File: src/rtl/adc_scan_sequencer.sv
`default_nettype none
// ============================================================================
// Module      : adc_scan_sequencer
// Description : Multi-channel ADC scan sequencer. A programmable sample tick
//               starts a scan over the channels enabled in chMask, in
//               ascending order. For each channel the sequencer drives the
//               analog mux select, pulses CONVST, waits for the conversion,
//               strobes CS/RD and captures D. Each captured word is offered
//               with its channel number on a valid/ready output register.
// Ports       : Clk, Rst      - clock / synchronous active-high reset
//               en, adcFr     - sample timer enable / rate (BASE_DIV>>adcFr)
//               chMask        - channel enable mask (bit i = channel i)
//               D             - ADC parallel data
//               BUSY          - ADC busy (only with ADC_BUSY_WAIT_EN)
//               CS, RD        - ADC chip select / read strobe, active-low
//               CONVST        - conversion start, active-low pulse
//               chSel         - analog mux select
//               sampleData/Ch/Valid, sampleReady - captured sample handshake
//               overrun       - pulse: capture dropped, output still full
//               missedTick    - pulse: tick arrived while a scan was running
// Config      : define ADC_BUSY_WAIT_EN to add the BUSY input; WAIT then ends
//               on the first cycle BUSY=0 is sampled, with a timeout of
//               WAIT_CYC*16 cycles.
// Revision    : 1.0 - initial release
// ============================================================================
module adc_scan_sequencer #(
  parameter int DATA_W     = 8,
  parameter int NUM_CH     = 4,
  parameter int DIV_W      = 18,
  parameter int BASE_DIV   = 200000,
  parameter int SETTLE_CYC = 2,
  parameter int CONV_CYC   = 4,
  parameter int WAIT_CYC   = 4,
  parameter int RD_CYC     = 2,
  localparam int CH_W      = (NUM_CH > 1) ? $clog2(NUM_CH) : 1
) (
  input  logic              Clk,
  input  logic              Rst,
  input  logic              en,
  input  logic [2:0]        adcFr,
  input  logic [NUM_CH-1:0] chMask,
  input  logic [DATA_W-1:0] D,
`ifdef ADC_BUSY_WAIT_EN
  input  logic              BUSY,
`endif
  output logic              CS,
  output logic              RD,
  output logic              CONVST,
  output logic [CH_W-1:0]   chSel,
  output logic [DATA_W-1:0] sampleData,
  output logic [CH_W-1:0]   sampleCh,
  output logic              sampleValid,
  input  logic              sampleReady,
  output logic              overrun,
  output logic              missedTick
);

  // --------------------------------------------------------------------------
  // Phase counter sizing: must hold the longest per-state dwell.
  // --------------------------------------------------------------------------
`ifdef ADC_BUSY_WAIT_EN
  localparam int WAIT_MAX = WAIT_CYC * 16;
`else
  localparam int WAIT_MAX = WAIT_CYC;
`endif
  localparam int MAX_A  = (SETTLE_CYC > CONV_CYC) ? SETTLE_CYC : CONV_CYC;
  localparam int MAX_B  = (WAIT_MAX > RD_CYC) ? WAIT_MAX : RD_CYC;
  localparam int PH_MAX = (MAX_A > MAX_B) ? MAX_A : MAX_B;
  localparam int PH_W   = $clog2(PH_MAX + 1);

  localparam logic [PH_W-1:0] SETTLE_LAST = PH_W'(SETTLE_CYC - 1);
  localparam logic [PH_W-1:0] CONV_LAST   = PH_W'(CONV_CYC - 1);
  localparam logic [PH_W-1:0] WAIT_LAST   = PH_W'(WAIT_MAX - 1);
  localparam logic [PH_W-1:0] RD_LAST     = PH_W'(RD_CYC - 1);

  typedef enum logic [2:0] {
    ST_IDLE    = 3'd0,
    ST_SETTLE  = 3'd1,
    ST_CONV    = 3'd2,
    ST_WAIT    = 3'd3,
    ST_READ    = 3'd4,
    ST_RECOVER = 3'd5
  } state_t;

  // --------------------------------------------------------------------------
  // Registers
  // --------------------------------------------------------------------------
  state_t              state_q,  state_d;
  logic [PH_W-1:0]     phase_q,  phase_d;
  logic [DIV_W-1:0]    cnt_q,    cnt_d;
  logic [NUM_CH-1:0]   mask_q,   mask_d;
  logic [CH_W-1:0]     chsel_q,  chsel_d;
  logic                convst_q, convst_d;
  logic                rd_n_q,   rd_n_d;
  logic [DATA_W-1:0]   data_q,   data_d;
  logic [CH_W-1:0]     sch_q,    sch_d;
  logic                valid_q,  valid_d;

  // --------------------------------------------------------------------------
  // Combinational helpers
  // --------------------------------------------------------------------------
  logic [DIV_W-1:0]    period_raw;
  logic [DIV_W-1:0]    period;
  logic                tick;
  logic                capture;
  logic                load;
  logic [CH_W-1:0]     first_ch;
  logic                first_found;
  logic [CH_W-1:0]     next_ch;
  logic                next_found;

  // Sample timer. The ">=" compare makes a period that shrinks below the
  // current count wrap immediately instead of running all the way round.
  always_comb begin
    period_raw = DIV_W'(BASE_DIV) >> adcFr;
    period     = (period_raw < DIV_W'(2)) ? DIV_W'(2) : period_raw;
    tick       = en && (cnt_q >= (period - DIV_W'(1)));
    if (!en) begin
      cnt_d = '0;
    end else if (tick) begin
      cnt_d = '0;
    end else begin
      cnt_d = cnt_q + DIV_W'(1);
    end
  end

  // Lowest enabled channel of the live mask (scan start) and the next higher
  // enabled channel of the latched mask (scan continuation).
  always_comb begin
    first_ch    = '0;
    first_found = 1'b0;
    next_ch     = '0;
    next_found  = 1'b0;
    for (int i = 0; i < NUM_CH; i++) begin
      if (chMask[i] && !first_found) begin
        first_ch    = CH_W'(i);
        first_found = 1'b1;
      end
      if (mask_q[i] && !next_found && (CH_W'(i) > chsel_q)) begin
        next_ch    = CH_W'(i);
        next_found = 1'b1;
      end
    end
  end

  // Next-state logic
  always_comb begin
    state_d = state_q;
    phase_d = phase_q + PH_W'(1);
    mask_d  = mask_q;
    chsel_d = chsel_q;
    capture = 1'b0;

    case (state_q)
      ST_IDLE: begin
        phase_d = '0;
        if (tick && first_found) begin
          state_d = ST_SETTLE;
          mask_d  = chMask;
          chsel_d = first_ch;
        end
      end

      ST_SETTLE: begin
        if (phase_q == SETTLE_LAST) begin
          state_d = ST_CONV;
          phase_d = '0;
        end
      end

      ST_CONV: begin
        if (phase_q == CONV_LAST) begin
          state_d = ST_WAIT;
          phase_d = '0;
        end
      end

      ST_WAIT: begin
`ifdef ADC_BUSY_WAIT_EN
        // Early exit as soon as the converter reports idle; the timeout
        // guards against a stuck BUSY line.
        if (!BUSY || (phase_q == WAIT_LAST)) begin
          state_d = ST_READ;
          phase_d = '0;
        end
`else
        if (phase_q == WAIT_LAST) begin
          state_d = ST_READ;
          phase_d = '0;
        end
`endif
      end

      ST_READ: begin
        if (phase_q == RD_LAST) begin
          capture = 1'b1;
          state_d = ST_RECOVER;
          phase_d = '0;
        end
      end

      ST_RECOVER: begin
        phase_d = '0;
        if (next_found) begin
          state_d = ST_SETTLE;
          chsel_d = next_ch;
        end else begin
          state_d = ST_IDLE;
        end
      end

      default: begin
        state_d = ST_IDLE;
        phase_d = '0;
      end
    endcase
  end

  // Strobes are registered from the next state so the ADC pins are glitch
  // free and align exactly with the state dwell.
  always_comb begin
    convst_d = (state_d != ST_CONV);
    rd_n_d   = (state_d != ST_READ);
  end

  // Output register: a capture loads when the slot is empty or being drained
  // in the same cycle; otherwise the new word is dropped.
  always_comb begin
    load    = capture && (!valid_q || sampleReady);
    data_d  = data_q;
    sch_d   = sch_q;
    valid_d = valid_q;
    if (load) begin
      data_d  = D;
      sch_d   = chsel_q;
      valid_d = 1'b1;
    end else if (valid_q && sampleReady) begin
      valid_d = 1'b0;
    end
  end

  // --------------------------------------------------------------------------
  // State registers
  // --------------------------------------------------------------------------
  always_ff @(posedge Clk) begin
    if (Rst) begin
      state_q  <= ST_IDLE;
      phase_q  <= '0;
      cnt_q    <= '0;
      mask_q   <= '0;
      chsel_q  <= '0;
      convst_q <= 1'b1;
      rd_n_q   <= 1'b1;
      data_q   <= '0;
      sch_q    <= '0;
      valid_q  <= 1'b0;
    end else begin
      state_q  <= state_d;
      phase_q  <= phase_d;
      cnt_q    <= cnt_d;
      mask_q   <= mask_d;
      chsel_q  <= chsel_d;
      convst_q <= convst_d;
      rd_n_q   <= rd_n_d;
      data_q   <= data_d;
      sch_q    <= sch_d;
      valid_q  <= valid_d;
    end
  end

  // --------------------------------------------------------------------------
  // Outputs
  // --------------------------------------------------------------------------
  // CS and RD are asserted together for the whole READ dwell.
  assign CS          = rd_n_q;
  assign RD          = rd_n_q;
  assign CONVST      = convst_q;
  assign chSel       = chsel_q;
  assign sampleData  = data_q;
  assign sampleCh    = sch_q;
  assign sampleValid = valid_q;
  // Event pulses are flagged in the very cycle the event is decided.
  assign overrun     = capture && valid_q && !sampleReady;
  assign missedTick  = tick && (state_q != ST_IDLE);

endmodule
`default_nettype wire

File: config.mk
export PLATFORM = asap7
export DESIGN_NAME = adc_scan_sequencer
export DESIGN_NICKNAME = d
export VERILOG_FILES = /design/src/rtl/adc_scan_sequencer.sv
export SDC_FILE = /design/constraint.sdc
export NUM_CORES = 1
export LEC_CHECK = 0
export BUFFER_PORTS_ARGS = -buffer_cell BUFx2_ASAP7_75t_R
export CORE_ASPECT_RATIO = 1.1
export CORE_UTILIZATION = 46
export CORNER = TC
export CTS_CLUSTER_SIZE = 30
export DETAILED_ROUTE_END_ITERATION = 16
export PLACE_DENSITY_LB_ADDON = 0.2
export SYNTH_ARGS = -nofsm -noshare
export SYNTH_HDL_FRONTEND = slang
export SYNTH_SLANG_ARGS = --single-unit
File: constraint.sdc
# times in ps, capacitances in fF
create_clock -name Clk -period 720 [get_ports Clk]
set_clock_uncertainty 5 [all_clocks]
set_input_delay 216 -clock Clk [delete_from_list [all_inputs] [get_ports Clk]]
set_output_delay 216 -clock Clk [all_outputs]
set_load 1 [all_outputs]
# ---- Yosys cells after proc, flatten, opt, wreduce, memory -nomap -nowiden
# Index checks and enable logic that the tools add are counted.
dict set report word_totals {
  regBits 43
  input_bits 19
}
dict set report classes {
  add_sub_neg 3
  magnitude_cmp 5
  n_eq_ne 11
  shifts 1
  n_mux 31
  bitwise 1
  reduce_logical 32
}
# operator n
set op_table {}
lappend op_table {{$mux W3} 7}
lappend op_table {{$add A18 B1 Y18 const B} 1}
lappend op_table {{$ge A18 B18 Y1} 1}
lappend op_table {{$lt A18 B2 Y1 const B} 1}
lappend op_table {{$mux W18} 1}
lappend op_table {{$pmux W3 S6} 1}
lappend op_table {{$shr A18 B3 Y18 const A} 1}
lappend op_table {{$sub A18 B1 Y18 const B} 1}
lappend op_table {{$logic_and A1 B1 Y1} 15}
lappend op_table {{$mux W1} 14}
lappend op_table {{$mux W2} 6}
lappend op_table {{$eq A3 B2 Y1 const B} 3}
lappend op_table {{$logic_not A1 Y1} 7}
lappend op_table {{$eq A3 B1 Y1 const B} 2}
lappend op_table {{$eq A3 B3 Y1 const B} 2}
lappend op_table {{$pmux W3 S2} 1}
lappend op_table {{$gt A2 B2 Y1 const A} 2}
lappend op_table {{$ne A2 B2 Y1 const B} 2}
lappend op_table {{$pmux W2 S2} 1}
lappend op_table {{$reduce_bool A2 Y1} 2}
lappend op_table {{$reduce_or A2 Y1} 2}
lappend op_table {{$add A3 B1 Y3 const B} 1}
lappend op_table {{$logic_not A3 Y1} 1}
lappend op_table {{$ne A3 B2 Y1 const B} 1}
lappend op_table {{8 further kinds} 8}

# ---- Longest topological paths before layout
dict set report depth {
  word_depth 14
  ltp_mapped 11
  ltp_nobuf 8
}

# ---- Worst setup path after synthesis
# OpenSTA, ideal clock, no wires.
dict set report synth_path {
  path_kind {in2out}
  startpoint {input port adcFr[2]}
  endpoint {output port missedTick}
  t_arrival_ps 442.9
  setup_slack_ps 56.1
  path_stages 9
  n_path_buf 2
  path_cell_list {BUFx2 > INVx1 > BUFx2 > OA211x2 > OR3x1 > OA31x2 > OA21x2 > AND2x2 > AOI21x1}
}
dict set report synth_between {
  elab_chain_len 7
}
# element line_no
set synth_lines {}
lappend synth_lines {{start, declared} 40} ;# input logic [2:0] adcFr,
lappend synth_lines {{$shr A18 B3 Y18 *} 115} ;# period_raw = DIV_W'(BASE_DIV) >> adcFr;
lappend synth_lines {{$lt A18 B2 Y1} 116} ;# period = (period_raw < DIV_W'(2)) ? DIV_W'(2) : period_raw;
lappend synth_lines {{$mux W18 *} 116}
lappend synth_lines {{$sub A18 B1 Y18 *} 117} ;# tick = en && (cnt_q >= (period - DIV_W'(1)));
lappend synth_lines {{$ge A18 B18 Y1 *} 117}
lappend synth_lines {{$logic_and A1 B1 Y1 *} 117}
lappend synth_lines {{$logic_and A1 B1 Y1 *} 284} ;# assign missedTick = tick && (state_q != ST_IDLE);
lappend synth_lines {{end, declared} 55} ;# output logic missedTick
# Every way passes the cells marked *; elsewhere a longest branch is shown, timed or not.

# ---- Final worst setup path
dict set report layout_path {
  startpoint {input port adcFr[0]}
  endpoint {output port missedTick}
}
# The elaborated chain is that of the path after synthesis.

==> results.tsv <==
stage	metric	value	unit
die	Die Span Y	11.87	um
drt	final wirelength	737	um
cts	Skew-Pair Late Insertion Delay	56	ps
final_layout	layout cell share with drive strength beyond 1	32.98	%
placed_design	Area after DPL	44.13	um^2
drt	Iteration-0 DRC Markers	98	
drt	via count	3072	
sta	Setup TNS Final	0	ps
power	worst vdd ir	0.0008897	V
cts	CTS resizes	0	
yosys	Warnings, synthesis	1	
die	Die Area	130.2	um^2
sta	Fmax	1.415	GHz
global_route	GRT Total Usage	7.168	%
yosys	most frequent cells after synthesis	47 x INVx1, 42 x DFFHQNx1, 30 x NAND2x1	
die	I/O pins	37	
run	Max-Cap Viols	0	
cts	hold_buf cts	0	
yosys	largest family of logic cells by synthesized area	simple AND/OR/NAND/NOR gates	
critical_path	CP delay by family, top	compound AO/OA/AOI/OAI gates	
critical_path	Worst setup SP type	input pin	
die	Die X	10.97	um
power	Leak	0.04332	uW
critical_path	critical path arrival	486	ps
critical_path	Crit path required time	499	ps
yosys	xor-xnor portion of the synthesized cell area	4.331	%
critical_path	critical path's slowest cell	OA211x2	
worst_hold_path	worst hold path type	reg -> reg	
yosys	post-synthesis register bit count	42	
global_route	largest net degree at the start of global routing	21	
critical_path	CP Max Fanout	12	
placed_design	Routability Congestion	0.5387	
sta	final period utilization	98.18	%
drt	DR WL M4	56	um
drt	Routed Antenna Nets	0	
global_route	vias in the first global route	2865	
cts	Sink Count	42	
die	Placement Rows	36	
yosys	top_reg_cell synth	DFFHQNx1	
yosys	top-count cell post-synth	INVx1	
drt	DR top layer	M5	
critical_path	CP endpoint kind	output pin	
yosys	Synth cell types	35	
critical_path	Crit Path Class	in -> out	
yosys	synthesized instance count	351	
yosys	leading post-synthesis cells by cell area	DFFHQNx1 30%, OA211x2 6.6%, NAND2x1 6.4%, AND3x1 5.2%, AO21x1 5.2%	
cts	Longest Clk Path Bufs	2	
final_layout	Final nets	394	
drt	DR vias/cell	6.857	
yosys	Synthesized Nets	370	
drt	DRC viols	0	
drt	M2 WL	308	um
cts	CTS tree	done	
final_layout	diodes inserted	0	
yosys	Post-Syn Area	40.74	um^2
yosys	Syn Area/Cell	0.1161	um^2
global_route	first-pass GRT wire length	1260	um
yosys	Async SR Flop Fraction	0	%
drt	mean routed wirelength per cell	1.645	um
critical_path	cells along the critical path	BUFx2 > INVx1 > OA211x2 > OR3x1 > OA31x2 > OA21x2 > AND2x2 > AOI21x1 > BUFx2	
sta	count of pins over their slew limit	0	
critical_path	largest stage delay on the critical path	48	ps
cts	total CTS buffers	5	
drt	drt pass-1 iters	4	
sta	Hold Worst Slack	70.13	ps
global_route	GRT overflow	0	
sta	Final Hold Viols	0	
critical_path	r2r startpoint	cnt_q[3]$_SDFF_PP0_	
final_layout	area grow syn2layout	11.09	%
yosys	adder-cell share of the synthesized area	0.3221	%
critical_path	Buffers & Inverters on Critical Path	3	
sta	RSZ-0062 raised after global routing	no	
power	Power Density	3018	mW/mm^2
cts	clock tree root buffer cell	BUFx2	
yosys	Yosys top cell area share	30.06	%
sta	min Tclk post-route	706.9	ps
critical_path	Crit path top cell by count	BUFx2	
cts	H-tree depth	2	
die	Core ar.	86.61	um^2
drt	wire length on M3	356	um
placed_design	post-DP HPWL	547.2	um
sta	setup violators final	0	
cts	Clock Pin Slew Worst Setup and Hold Paths	42	ps
critical_path	Critical Path Start	adcFr[0]	
yosys	sequential area share after synthesis	30.06	%
yosys	Compound-Gate Fraction of Synth Area	25.13	%
sta	slew margin rel.	47.57	%
die	initial core utilization	47.04	%
sta	Worst-Margin Slew	167.8	ps
power	total power	136.6	uW
run_status	outcome	finished clean	
final_layout	Layout Cell Area excl Fill	45.26	um^2
yosys	post-synthesis simple-gate area fraction	30.78	%
cts	setup fix buffers added after clock tree synthesis	0	
worst_hold_path	hold_sp	cnt_q[17]$_SDFF_PP0_	
yosys	cell taking the most area after synthesis	DFFHQNx1	
placed_design	Port Buffers	36	
==> worst reg2reg max path: stages, from the launching register on <==
cell and delay [ps]:
DFFHQNx1 82, OR5x1 66, OR3x1 46, OR4x1 56, OR3x1 43, OR2x2 33
OR4x1 53, XOR2x2 40, AND2x2 19
==> cell families (layout without fill, tap and decap cells) <==
kind of cell | after synthesis | count (layout)
buf+inv | 71 | 96
fa+ha+maj | 1 | 1
xor+xnor | 11 | 11
compound gates | 90 | 90
flops | 42 | 42
simple gates | 136 | 136
==> path summary, 6_finish.rpt <==
| path | cells past startpoint | slack (ps) | end |
|---|---|---|---|
| worst max-delay path | 9 | 13 | missedTick |
| worst min-delay path | 2 | 70 | cnt_q[17]$_SDFF_PP0_ |
| worst max register to register | 8 | 264 | cnt_q[16]$_SDFF_PP0_ |
| worst min register to register | 2 | 70 | cnt_q[17]$_SDFF_PP0_ |
==> cells in the final DEF, fill, tap and decap left out, drive strengths merged <==
| cell type | Yosys | final |
|---|---|---|
| AO21 | 24 | 24 |
| OR4 | 11 | 11 |
| OA31 | 1 | 1 |
| OA22 | 1 | 1 |
| NOR3 | 2 | 2 |
| NOR2 | 15 | 15 |
| INV | 47 | 47 |
| OA211 | 23 | 23 |
| AND2 | 17 | 17 |
| BUF | 24 | 49 |
| NAND3 | 2 | 2 |
| OA21 | 11 | 11 |
| AND5 | 3 | 3 |
| OA33 | 1 | 1 |
| AO22 | 2 | 2 |
| AO32 | 1 | 1 |
| AOI21 | 7 | 7 |
| AO221 | 5 | 5 |
| XOR2 | 5 | 5 |
| AND3 | 25 | 25 |
| OR5 | 1 | 1 |
| MAJ | 1 | 1 |
| AO222 | 1 | 1 |
| OR3 | 19 | 19 |
| OAI22 | 1 | 1 |
| OAI21 | 8 | 8 |
| AND4 | 4 | 4 |
| OR2 | 7 | 7 |
| AOI22 | 2 | 2 |
| DFFHQN | 42 | 42 |
| NAND2 | 30 | 30 |
| XNOR2 | 6 | 6 |
| AOI211 | 2 | 2 |
==> final cells by class <==
class / count / area (um^2)
Clock buffer: 8 / 1.123
Fill cell: 461 / 41.35
Inverter: 47 / 2.056
Multi-Input combinational cell: 238 / 24.67
Sequential cell: 42 / 12.25
Tap cell: 72 / 2.100
Timing Repair Buffer: 41 / 3.062
==> registers in the layout, indices dropped and copies added, names as in the netlist, 2 cells and up <==
register    count
chSel           2
cnt_q          18
mask_q          3
phase_q         3
sampleCh        2
sampleData      8
state_q         3
==> metrics by stage <==
stage                     cells  worst slack [ps]  utilization (%)
after floorplan             351             56.13                -
after global placement      440             18.72            50.96
after detailed placement    440             14.74            50.96
after CTS                   448             13.75            52.26
after global routing        448             4.344            52.26
final                       448             13.09            52.26
==> report_power, final <==
group / switching [uW] / internal, uW
Clock: 24.0 / 29.1
Sequential: 0.288 / 68.5
Combinational: 7.91 / 6.71
Total: 32.2 / 104
==> per-layer routing <==
| layer | GRT usage, % | up-vias |
|---|---|---|
| M7 | 0 | - |
| M4 | 2.058 | 24 |
| M6 | 0 | 0 |
| M5 | 1.529 | 0 |
| M2 | 16.69 | 1624 |
| M1 | - | 1260 |
| M3 | 14.41 | 164 |
No activity file was read; power rests on OpenSTA's default activity.
